`src/rtl/rr_arb_mux_4b_5to1_pkg.sv`:
```
// Shared sizes, index type and modulo helper for the 5-way round-robin arbiter/mux.
package rr_arb_mux_4b_5to1_pkg;

  localparam int NUM_REQ = 5;
  localparam int DATA_W  = 4;

  typedef logic [2:0] sel_t;

  // Modulo-NUM_REQ add; both operands are expected in 0..NUM_REQ-1.
  function automatic sel_t wrap_add(input sel_t a, input sel_t b);
    logic [3:0] sum;
    sum = {1'b0, a} + {1'b0, b};
    if (sum >= 4'(NUM_REQ)) begin
      sum = sum - 4'(NUM_REQ);
    end
    return sum[2:0];
  endfunction

endpackage

```
`src/rtl/rr_arb_5.sv`:
```
// Round-robin priority scan over five requesters, starting at ptr and wrapping.
module rr_arb_5
  import rr_arb_mux_4b_5to1_pkg::*;
(
  input  logic [NUM_REQ-1:0] in_val,
  input  sel_t               ptr,
  output logic [NUM_REQ-1:0] grant,
  output sel_t               grant_idx,
  output logic               any_grant
);

  sel_t               ptr_eff;
  sel_t               cand_idx [NUM_REQ];
  logic [NUM_REQ-1:0] cand_val;

  // Unreachable pointer codes fall back to requester 0.
  assign ptr_eff = (ptr >= sel_t'(NUM_REQ)) ? sel_t'(0) : ptr;

  generate
    for (genvar gi = 0; gi < NUM_REQ; gi++) begin : g_cand
      assign cand_idx[gi] = wrap_add(ptr_eff, sel_t'(gi));
      assign cand_val[gi] = in_val[cand_idx[gi]];
    end
  endgenerate

  always_comb begin
    grant     = '0;
    grant_idx = '0;
    any_grant = 1'b0;
    for (int k = NUM_REQ - 1; k >= 0; k--) begin
      if (cand_val[k]) begin
        grant_idx = cand_idx[k];
        any_grant = 1'b1;
      end
    end
    if (any_grant) begin
      grant[grant_idx] = 1'b1;
    end
  end

endmodule

```
`src/rtl/rr_arb_mux_4b_5to1.sv`:
```
// Five-input round-robin arbiter feeding a one-entry registered output buffer.
module rr_arb_mux_4b_5to1
  import rr_arb_mux_4b_5to1_pkg::*;
(
  input  logic               clk,
  input  logic               reset_n,
  input  logic [DATA_W-1:0]  in0,
  input  logic [DATA_W-1:0]  in1,
  input  logic [DATA_W-1:0]  in2,
  input  logic [DATA_W-1:0]  in3,
  input  logic [DATA_W-1:0]  in4,
  input  logic [NUM_REQ-1:0] in_val,
  output logic [NUM_REQ-1:0] in_rdy,
  output logic [DATA_W-1:0]  out,
  output logic               out_val,
  input  logic               out_rdy,
  output sel_t               sel
);

  logic [NUM_REQ-1:0][DATA_W-1:0] in_bus;
  logic [NUM_REQ-1:0]             grant;
  sel_t                           grant_idx;
  logic                           any_grant;
  logic                           accept;
  logic                           in_xfer;
  logic [DATA_W-1:0]              mux_data;

  logic [DATA_W-1:0] out_reg;
  logic              out_val_reg;
  sel_t              sel_reg;
  sel_t              ptr_reg;

  assign in_bus = {in4, in3, in2, in1, in0};

  rr_arb_5 u_arb (
    .in_val    (in_val),
    .ptr       (ptr_reg),
    .grant     (grant),
    .grant_idx (grant_idx),
    .any_grant (any_grant)
  );

  // Buffer can take new data when empty or when its current entry leaves this cycle.
  assign accept  = !out_val_reg || out_rdy;
  assign in_rdy  = (reset_n && accept) ? grant : '0;
  assign in_xfer = any_grant && accept;

  always_comb begin
    mux_data = '0;
    for (int i = 0; i < NUM_REQ; i++) begin
      if (grant[i]) begin
        mux_data = mux_data | in_bus[i];
      end
    end
  end

  always_ff @(posedge clk or negedge reset_n) begin
    if (!reset_n) begin
      out_reg     <= '0;
      out_val_reg <= 1'b0;
      sel_reg     <= '0;
      ptr_reg     <= '0;
    end else if (in_xfer) begin
      out_reg     <= mux_data;
      sel_reg     <= grant_idx;
      out_val_reg <= 1'b1;
      ptr_reg     <= wrap_add(grant_idx, sel_t'(1));
    end else if (out_val_reg && out_rdy) begin
      out_val_reg <= 1'b0;
    end
  end

  assign out     = out_reg;
  assign out_val = out_val_reg;
  assign sel     = sel_reg;

endmodule
```
`config.mk`:
```
export PLATFORM = asap7
export DESIGN_NAME = rr_arb_mux_4b_5to1
export DESIGN_NICKNAME = d
export VERILOG_FILES = /design/src/rtl/rr_arb_mux_4b_5to1_pkg.sv /design/src/rtl/rr_arb_5.sv /design/src/rtl/rr_arb_mux_4b_5to1.sv
export SDC_FILE = /design/constraint.sdc
export NUM_CORES = 1
export LEC_CHECK = 0
export BUFFER_PORTS_ARGS = -buffer_cell BUFx2_ASAP7_75t_R
export CORE_ASPECT_RATIO = 0.8
export CORE_MARGIN = 1
export CORE_UTILIZATION = 55
export CORNER = BC
export CTS_BUF_LIST = BUFx4_ASAP7_75t_R
export DETAILED_ROUTE_END_ITERATION = 8
export GPL_ROUTABILITY_DRIVEN = 0
export GPL_TIMING_DRIVEN = 1
export PLACE_DENSITY_LB_ADDON = 0.12
export SLEW_MARGIN = 10
export SYNTH_ARGS = -nofsm -noshare
export SYNTH_HDL_FRONTEND = slang
export SYNTH_HIERARCHICAL = 1
export SYNTH_MINIMUM_KEEP_SIZE = 0
export SYNTH_SLANG_ARGS = --single-unit
```
`constraint.sdc`:
```
# times in ps, capacitances in fF
create_clock -name clk -period 350 [get_ports clk]
set_clock_uncertainty 10 [all_clocks]
set_input_delay 35 -clock clk [delete_from_list [all_inputs] [get_ports clk]]
set_output_delay 35 -clock clk [all_outputs]
set_load 1 [all_outputs]
```
# Word-level counts from Yosys, hierarchy flattened
# Cells that the tools add are included.
[classes] n_reduce_logical=7 n_lt_le_gt_ge=14 addsub=11 n_bitwise=4 muxes=38
[op_table] op="$mux W3" n=12
[op_table] op="$lt A3 B4 Y1 const B" n=6
[op_table] op="$ge A4 B3 Y1 const B" n=5
[op_table] op="$mux W4" n=5
[op_table] op="$sub A3 B3 Y3 const B" n=6
[op_table] op="$or A4 B4 Y4" n=4
[op_table] op="$bmux W1 S3" n=5
[op_table] op="$mux W1" n=13
[op_table] op="$mux W5" n=2
[op_table] op="$add A3 B1 Y4 const B" n=2
[op_table] op="$add A3 B2 Y4 const B" n=2
[op_table] op="$ge A3 B3 Y1 const B" n=2
[op_table] op="$add A3 B3 Y4 const B" n=1
[op_table] op="$logic_and A1 B1 Y1" n=4
[op_table] op="$demux W1 S3" n=1
[op_table] op="$ge A3 B1 Y1 const B" n=1
[op_table] op="$reduce_bool A2 Y1" n=1
[op_table] op="$logic_not A1 Y1" n=1
[op_table] op="$logic_or A1 B1 Y1" n=1
[word_totals] elab_cells=78 ff_bits=11

# Depth between registers and ports, before layout
# Gate-level depths: netlist of the first run.
[depth] depth_word=26 depth_mapped=12

# Cells and area by module
# The synthesis of the first run kept the hierarchy.
[by_module_without_submodules] mod="rr_arb_5" instances=1 area_each_um2=9.944 cells_per_inst=92
[by_module_without_submodules] mod="rr_arb_mux_4b_5to1" instances=1 area_each_um2=9.258 cells_per_inst=63

# Worst setup path before layout of the first run
# Ideal clock, no wire load.
[synth_timing] path_type="reg-to-reg" startpoint="register ptr_reg[0]" endpoint="register out_reg[0], in the netlist out[0]" n_path_buf=0 setup_ps=5.3 period_less_slack_ps=293.9 arrival_time_ps=278.6 stages_incl_launch_ff=12 slack_ps=56.1 cell_sequence="DFFASRHQNx1 > INVx1 > NOR2x2 > XNOR2x1 > AO32x1 > OR2x2 > OR3x1 > AOI221x1 > INVx3 > AND2x4 > AO222x2 > OA22x2"
[synth_via] word_cells_on_any_way=57 cone_classes="add/sub: 9; order compare: 8; mux: 34; bitwise: 4; reduce/logical: 2"
[synth_lines] element="start, declared" line="rr_arb_mux_4b_5to1.sv:31" rtl="sel_t ptr_reg;"
[synth_lines] element="start signal, assigned" line="rr_arb_mux_4b_5to1.sv:67" rtl="ptr_reg <= wrap_add(grant_idx, sel_t'(1));"
[synth_lines] element="$ge A3 B3 Y1" line="rr_arb_5.sv:17" rtl="assign ptr_eff = (ptr >= sel_t'(NUM_REQ)) ? sel_t'(0) : ptr;"
[synth_lines] element="$mux W3 (*)" line="rr_arb_5.sv:17"
[synth_lines] element="$add A3 B3 Y4" line="rr_arb_mux_4b_5to1_pkg.sv:12" rtl="sum = {1'b0, a} + {1'b0, b};"
[synth_lines] element="$ge A4 B3 Y1 / $sub A3 B3 Y3 (equally long branches)" line="rr_arb_mux_4b_5to1_pkg.sv:13, rr_arb_mux_4b_5to1_pkg.sv:14"
[synth_lines] element="$mux W3" line="rr_arb_mux_4b_5to1_pkg.sv:13" rtl="if (sum >= 4'(NUM_REQ)) begin"
[synth_lines] element="$bmux W1 S3" line="rr_arb_5.sv:22" rtl="assign cand_val[gi] = in_val[cand_idx[gi]];"
[synth_lines] element="$mux W1 (implied by the code)" line="rr_arb_5.sv:22"
[synth_lines] element="$mux W3 (4 in a row)" line="rr_arb_5.sv:31" rtl="if (cand_val[k]) begin"
[synth_lines] element="[1 not listed]"
[synth_lines] element="via grant_idx[0]" line="rr_arb_mux_4b_5to1.sv:22" rtl="sel_t grant_idx;"
[synth_lines] element="[1 not listed]"
[synth_lines] element="$logic_and A1 B1 Y1 (implied by the code)" line="rr_arb_5.sv:37" rtl="grant[grant_idx] = 1'b1;"
[synth_lines] element="$mux W1 (implied by the code)" line="rr_arb_5.sv:37"
[synth_lines] element="$demux W1 S3 (*)" line="rr_arb_5.sv:37"
[synth_lines] element="$mux W5 (*)" line="rr_arb_5.sv:36" rtl="if (any_grant) begin"
[synth_lines] element="via grant[3]" line="rr_arb_mux_4b_5to1.sv:21" rtl="logic [NUM_REQ-1:0] grant;"
[synth_lines] element="$mux W4 (*)" line="rr_arb_mux_4b_5to1.sv:51" rtl="if (grant[i]) begin"
[synth_lines] element="$or A4 B4 Y4" line="rr_arb_mux_4b_5to1.sv:52" rtl="mux_data = mux_data | in_bus[i];"
[synth_lines] element="$mux W4 (*)" line="rr_arb_mux_4b_5to1.sv:51"
[synth_lines] element="end signal, assigned" line="rr_arb_mux_4b_5to1.sv:64" rtl="out_reg <= mux_data;"
[synth_lines] element="end, declared" line="rr_arb_mux_4b_5to1.sv:28" rtl="logic [DATA_W-1:0] out_reg;"
# The timed path passes the listed nets; every way through them passes the cells marked *. The select of a mux whose other input is x is not followed.
# A chain may end at the register's enable or synchronous reset.

# Worst setup path in the final report of the first run
[layout_timing] startpoint="register ptr_reg[0]" endpoint="output in_rdy[0]"
[layout_via] word_cells_on_any_way=48 cone_classes="add/sub: 9; order compare: 8; mux: 30; reduce/logical: 1"
[layout_lines] element="$ge A3 B3 Y1" line="rr_arb_5.sv:17"
[layout_lines] element="$mux W3 (*)" line="rr_arb_5.sv:17"
[layout_lines] element="$add A3 B3 Y4" line="rr_arb_mux_4b_5to1_pkg.sv:12"
[layout_lines] element="$ge A4 B3 Y1 / $sub A3 B3 Y3 (equally long branches)" line="rr_arb_mux_4b_5to1_pkg.sv:13, rr_arb_mux_4b_5to1_pkg.sv:14"
[layout_lines] element="$mux W3" line="rr_arb_mux_4b_5to1_pkg.sv:13"
[layout_lines] element="$bmux W1 S3" line="rr_arb_5.sv:22"
[layout_lines] element="$mux W1 (implied by the code)" line="rr_arb_5.sv:22"
[layout_lines] element="$mux W1 (4 in a row)" line="rr_arb_5.sv:31"
[layout_lines] element="$mux W1 (*)" line="rr_arb_5.sv:31"
[layout_lines] element="via any_grant" line="rr_arb_mux_4b_5to1.sv:23" rtl="logic any_grant;"
[layout_lines] element="$mux W5 (*)" line="rr_arb_5.sv:36"
[layout_lines] element="via grant[0]" line="rr_arb_mux_4b_5to1.sv:21"
[layout_lines] element="$mux W5 (*)" line="rr_arb_mux_4b_5to1.sv:45" rtl="assign in_rdy = (reset_n && accept) ? grant : '0;"
[layout_lines] element="end, declared" line="rr_arb_mux_4b_5to1.sv:13" rtl="output logic [NUM_REQ-1:0] in_rdy,"
# Marks and branches as above.

==> results of run 1 <==
[stage by stage]
stage | hold WS [ps] | total power, mW
floorplan | 8.10 | 0.632
global placement | 28.9 | 0.693
detailed placement | 28.9 | 0.698
CTS | 0.668 | 0.756
global route | 2.27 | 0.826
finish | -0.0980 | 0.800
[routing by layer]
layer	wire, um	part of all wire [%]	vias up	GRT usage [%]
M7	0	0	-	0
M6	0	0	0	0
M5	36	7.9	0	3.37
M4	51	11	36	1.42
M3	206	45	162	17.5
M2	161	35	943	19.9
M1	-	-	681	-
[timing repair]
item,4_1_cts,5_1_grt
gates resized for setup,4,4
hold buffers,1,0
endpoints found under the hold margin,11,0
setup buffers,2,7
setup endpoints to repair,4,4
cloned,0,0
pin swaps,1,3
[worst min path at each step]
| stage | from | to | slack (ps) | depth (start not counted) |
|---|---|---|---|---|
| 2_1_floorplan | reset_n | out[0] | 8 | 0 |
| 3_3_place_gp | reset_n | out[0] | 29 | 1 |
| 3_5_place_dp | reset_n | out[0] | 29 | 1 |
| 4_1_cts | reset_n | out[0] | 0.7 | 2 |
| 5_1_grt | reset_n | out[0] | 2 | 2 |
| 6_report | reset_n | out[0] | -0.1 | 2 |
[critical path, delay by kind of cell, from the launching register on]
kind                   cells  cell delay, ps
and+or+nand+nor            6             129
AOI/OAI and AO/OA          2              45
buffers and inverters      3              44
DFF                        1              42
[layout make-up]
| cell class | instances | area (um^2) |
|---|---|---|
| tap | 38 | 1.11 |
| timing repair buffer | 53 | 4.21 |
| clock inverter | 1 | 0.0583 |
| clock buffer | 3 | 0.306 |
| inverter | 22 | 1.09 |
| fill | 176 | 8.82 |
| multi-input combinational | 115 | 13.3 |
| sequential | 11 | 4.17 |
| tie | 11 | 0.481 |
[power by group]
part,internal (mW),switching (mW),total (mW)
clock,0.0214,0.0178,0.0392
combinational,0.357,0.313,0.671
sequential,0.0815,0.00893,0.0904
total,0.460,0.340,0.800
[Yosys cell counts, types with 2 or more instances]
library cell   n  area share, %
AND2x2        16            7.3
AND2x4         3            2.3
AND3x1         9            4.1
AND4x1         2            1.1
AND4x2         2            1.2
AO21x1        15            6.8
AO21x2         2            1.1
AO221x1        5            3.8
AO222x2        4            3.6
AOI21x1        3            1.8
BUFx4f         2            1.2
BUFx6f         2            1.5
DFFASRHQNx1   11             22
INVx1         19            4.3
NAND2x1        6            2.7
OA21x2         8            4.3
OA22x2         5            3.8
OA31x2         4            4.6
OAI21x1        4            2.4
OR2x2          3            1.4
OR3x1          2           0.91
OR3x2          2            1.1
OR4x1          3            1.6
XNOR2x2        2            1.7
[cell families (layout without fill, tap and decap cells)]
family / Yosys count / after routing
simple gates: 52 / 52
other cells: 1 / 11
flops: 11 / 11
compound gates: 60 / 60
xor+xnor: 3 / 3
buf+inv: 28 / 79
==> results.tsv, run 1 <==
stage	metric	value	unit
sta	setup TNS	0	ps
logic_synthesis	Main synth FF type	DFFASRHQNx1	
setup_path	Worst Setup EP	in_rdy[0]	
setup_path	worst reg-to-reg path cell count	13	
routing	drt wl/cell	1.80	um
floorplan	initial core utilization	57.3	%
cells_and_area	most common cell after layout, fill and taps aside	BUFx2	
logic_synthesis	Cell variety after synth	45	
routing	drt drc	0	
logic_synthesis	Compound-Gate Fraction of Synth Area	40.5	%
placed_design	HPWL after DPL	352	um
cells_and_area	flip-flop count of the largest register after layout	4	
floorplan	Core Region	33.5	um^2
logic_synthesis	register area share after synthesis	21.7	%
logic_synthesis	average size of a mapped cell	0.124	um^2
logic_synthesis	Synthesis Warnings	33	
sta	Rel. slew slack	80.7	%
setup_path	Crit Path Class	flop to output port	
logic_synthesis	XOR/XNOR share of the synthesized area	2.58	%
cts	CTS root buf	BUFx4	
cells_and_area	ant diodes	0	
sta	final hold viol count	1	
setup_path	Crit-path slowest cell	DFFASRHQNx1	
cts	Num Clock Sinks	11	
setup_path	r2r endpoint	ptr_reg[0]	
sta	Max Transition Viols Final	0	
cells_and_area	fraction of layout cells with a size suffix above 1	56.9	%
placed_design	# port buffers	40	
logic_synthesis	FFs w/ async S/R, synth	100	%
outcome	failing checks	negative hold slack	
cells_and_area	most frequent cells in the layout	BUFx2 (41), INVx1 (16), AND2x2 (16)	
setup_path	CP Cell Sequence	INVx2, BUFx6f, AND2x2, AO21x1, AO32x2, OR2x2, OR4x1, OR3x2, AND3x2, AND2x2, BUFx2	
logic_synthesis	Synth Instances	155	
setup_path	Reg-to-Reg Start	ptr_reg[1]	
sta	fin crit period	346	ps
logic_synthesis	Syn Std Cell Area	19.2	um^2
outcome	outcome	complete, but fails checks	
routing	final wirelength	456	um
cts	# H-tree levels	1	
cells_and_area	final net count	245	
job	Max-cap violations	0	
placed_design	placed cell count	240	
cts	Clk Latency, worst-skew pair	36	ps
cts	TritonCTS clock tree	done	
floorplan	Die W	8.61	um
grt	largest net degree at the start of global routing	14	
setup_path	CP Launch Type	flop	
routing	DR vias	1822	
routing	Vias/cell	7.17	
routing	DR iter-0 viols	33	
logic_synthesis	Yosys reg bits	11	
setup_path	crit path from	ptr_reg[0]	
setup_path	max incr delay on CP	42	ps
setup_path	critical path's most frequent cell	AND2x2	
grt	first-pass GRT wire length	719	um
logic_synthesis	combinational family with the most area after synthesis	compound AO/OA/AOI/OAI gates	
floorplan	Core Rows	19	
floorplan	die height	7.29	um
grt	GRT Resource Usage Total	8.66	%
cells_and_area	Post-Layout Cell Count	254	
setup_path	Reg2Reg Setup Slack	45	ps
setup_path	Crit. End Element	output port	
placed_design	Placement Cell Area	23.2	um^2
hold_path	worst min path class	input pin to async pin	
cells_and_area	Post-Layout Inst Area	24.7	um^2
power_and_ir_drop	Peak VDD IR	7.36	mV
cts	clock buffer depth	2	
setup_path	worst path required time	305	ps
routing	ANT nets after route	0	
logic_synthesis	post-synthesis adder-cell area fraction	0	%
cells_and_area	post-layout util	73.7	%
floorplan	Ports	41	
placed_design	DP Worst Slack	24.4	ps
setup_path	crit path DAT	301	ps
power_and_ir_drop	leakage power	14.3	nW
sta	Final setup viols	0	
setup_path	worst-path maximum fanout	13	
routing	TritonRoute pass-1 iters	3	
cells_and_area	Synth-to-Final Area Change	28.6	%
sta	part of the cycle the worst path needs	98.8	%
logic_synthesis	area share of and/or/nand/nor cells after synthesis	26.0	%
grt	GR Overflow Total	0	
cts	clock-pin transition on the worst setup and hold timing paths	13	ps
power_and_ir_drop	power density over cell area	32400	nW/um^2
floorplan	Die ar.	62.7	um^2
sta	final setup margin	4.37	ps
sta	Fin Hold WS	-0.0980	ps
grt	vias in the first global route	1704	
sta	FMAX	2.89	GHz
sta	Worst Max-Slew Pin Slew	61.7	ps
cts	TritonCTS Buffers	3	
Note: power is estimated with default switching activity, not from simulation.
==> inputs of run 2 (changes only) <==
ABC_AREA = 1   (was default)
CORE_UTILIZATION = 56   (was 55)
==> results.tsv, run 2 <==
stage	metric	value	unit	change
routing	drt drc	0		unchanged
cells_and_area	Synth-to-Final Area Change	30.5	%	
logic_synthesis	Synthesis Warnings	33		unchanged
logic_synthesis	Post-synth top cells	NAND2x1 (43), INVx1 (33), NOR2x1 (30)		
sta	FMAX	2.85	GHz	-1.4%
grt	first-pass GRT wire length	742	um	+3.2%
cts	Clk Latency, worst-skew pair	36	ps	about the same
logic_synthesis	average size of a mapped cell	0.107	um^2	-14%
logic_synthesis	synth top area cells	DFFASRHQNx1 (19%), NAND2x1 (17%), NOR2x1 (12%)		
setup_path	Crit Path Class	flop to output port		
routing	drt wl/cell	1.46	um	-19%
cts	Num Clock Sinks	11		unchanged
floorplan	Die ar.	68.2	um^2	+8.8%
job	Max-cap violations	0		unchanged
setup_path	crit path DAT	306	ps	+5 ps
grt	GR Overflow Total	0		unchanged
routing	final wirelength	462	um	+1.3%
sta	Worst Max-Slew Pin Slew	44.9	ps	-16.7 ps
cts	TritonCTS clock tree	done		
setup_path	r2r endpoint	out[3]		
logic_synthesis	Cell variety after synth	27		-40%
placed_design	# port buffers	40		unchanged
cells_and_area	final net count	306		+25%
setup_path	Crit. End Element	output port		
sta	final hold viol count	0		-1
grt	GRT Resource Usage Total	8.39	%	-0.26 points
logic_synthesis	cell taking the most area after synthesis	DFFASRHQNx1		
setup_path	Reg-to-Reg Start	ptr_reg[2]		
sta	RSZ-0062 raised after global routing	true		
placed_design	DP Worst Slack	17.9	ps	-6.49 ps
sta	Final setup viols	1		+1
placed_design	HPWL after DPL	384	um	+8.9%
cells_and_area	ant diodes	0		unchanged
logic_synthesis	register area share after synthesis	19.1	%	-2.6 points
setup_path	CP Launch Type	flop		
sta	Rel. slew slack	86.0	%	+5.2 points
logic_synthesis	area share of the largest cell type after synthesis	19.1	%	-2.6 points
outcome	outcome	complete, but fails checks		
routing	DR iter-0 viols	42		+27%
floorplan	Die W	8.99	um	+4.4%
setup_path	worst reg-to-reg path cell count	17		+4
logic_synthesis	Syn Std Cell Area	21.9	um^2	+14%
cts	# H-tree levels	1		unchanged
floorplan	die height	7.59	um	+4.2%
setup_path	worst-path maximum fanout	5		-8
sta	part of the cycle the worst path needs	100	%	+1.4 points
sta	fin crit period	351	ps	+4.98 ps
logic_synthesis	FFs w/ async S/R, synth	100	%	unchanged
routing	TritonRoute pass-1 iters	2		-1
sta	final setup margin	-0.609	ps	-4.98 ps
logic_synthesis	Synth Instances	205		+32%
outcome	failing checks	negative setup slack		
routing	ANT nets after route	0		unchanged
floorplan	Core Region	37.3	um^2	+11%
cells_and_area	fraction of layout cells with a size suffix above 1	39.4	%	-18 points
setup_path	Reg2Reg Setup Slack	42	ps	-3 ps
sta	Max Transition Viols Final	0		unchanged
cells_and_area	most common cell after layout, fill and taps aside	NAND2x1		
setup_path	worst path required time	305	ps	about the same
cells_and_area	flip-flop count of the largest register after layout	4		unchanged
routing	DR vias	1901		+4.3%
grt	largest net degree at the start of global routing	17		+3
setup_path	crit path from	ptr_reg[2]		
cts	TritonCTS Buffers	3		unchanged
logic_synthesis	Main synth FF type	DFFASRHQNx1		
hold_path	worst min path class	input pin to async pin		
logic_synthesis	most common cell in the synthesized netlist	NAND2x1		
cts	clock buffer depth	2		unchanged
cells_and_area	most frequent cells in the layout	NAND2x1 (42), BUFx2 (41), NOR2x1 (29)		
logic_synthesis	Yosys reg bits	11		unchanged
floorplan	initial core utilization	58.6	%	+1.3 points
cts	clock-pin transition on the worst setup and hold timing paths	12	ps	about the same
floorplan	Core Rows	20		+1
floorplan	Ports	41		unchanged
setup_path	Worst Setup EP	in_rdy[0]		
grt	vias in the first global route	1719		+0.88%
cts	CTS root buf	BUFx4		
routing	Vias/cell	6.00		-16%
[run 2: cell count changes after synthesis, moves of 5 or more]
cell / previous run / this run
AND3x1: 9 / 1
AO221x1: 5 / 0
AOI21x1: 3 / 13
INVx1: 19 / 33
NAND2x1: 6 / 43
NOR2x1: 1 / 30
OA22x2: 5 / 0
OAI21x1: 4 / 10
[run 2: worst min path at each step]
stage / start / endpoint / slack [ps] / cells past startpoint
global placement: reset_n / out[2] / 29 / 1
finish: reset_n / out[2] / 3 / 2
CTS: reset_n / out[1] / 3 / 2
global route: reset_n / out[1] / 4 / 2
detailed placement: reset_n / out[1] / 29 / 1
floorplan: reset_n / out[0] / 8 / 0
[run 2: cells by family after synthesis]
| group | share of synthesized area [%] |
|---|---|
| AND/OR/NAND/NOR | 42.1 |
| AO/OA/AOI/OAI | 26.2 |
| XOR/XNOR | 1.47 |
| flip-flops | 19.1 |
| other | 0.200 |
| buffers and inverters | 11.0 |
[run 2: critical path, stage by stage (launching register included)]
cell         delay (ps)
DFFASRHQNx1          46
INVx2                13
INVx4                11
NAND2x2              16
INVx2                14
NOR2x1               15
OA21x2               23
NOR3x1               17
INVx1                10
AO21x1               15
OAI21x1              17
NAND2x1              15
NOR2x1               12
OA211x2              27
BUFx2                14
[run 2: area by class of cell]
cell class	count	area, um^2
tie	11	0.481
inverter	36	1.74
sequential	11	4.17
fill	219	8.78
multi-input combinational	151	15.5
clock inverter	1	0.0583
clock buffer	3	0.306
tap	40	1.17
timing repair buffer	64	5.12
[run 2: what timing repair did]
action,4_1_cts,5_1_grt
pin swaps,6,4
setup endpoints to repair,5,5
gates cloned,0,0
hold endpoints to repair,11,0
resized for setup,12,0
setup buffers,9,4
hold buffers,1,0
[run 2: metal layers]
layer	part of all wire [%]	track usage (%)	vias to the layer above	wire length [um]
M2	37	20.0	978	171
M4	14	3.09	29	65
M1	-	-	772	-
M3	44	15.7	122	201
M7	0	0	-	0
M5	5.0	2.36	0	23
M6	0	0	0	0
[run 2: per-stage QoR]
stage	instance area, um^2	cells	hold slack [ps]	util (%)	setup TNS [ps]
2_1_floorplan	22.3	215	8.10	-	0
3_3_place_gp	26.5	299	29.0	71.1	0
3_5_place_dp	26.5	299	29.0	71.1	0
4_1_cts	28.2	313	3.08	75.5	0
5_1_grt	28.5	317	3.58	76.5	-29.7
6_report	28.5	317	2.62	76.5	-0.609
Power of run 2 is not shown: default switching activity piles up to over one toggle a cycle in this logic, so the estimate is an artifact.
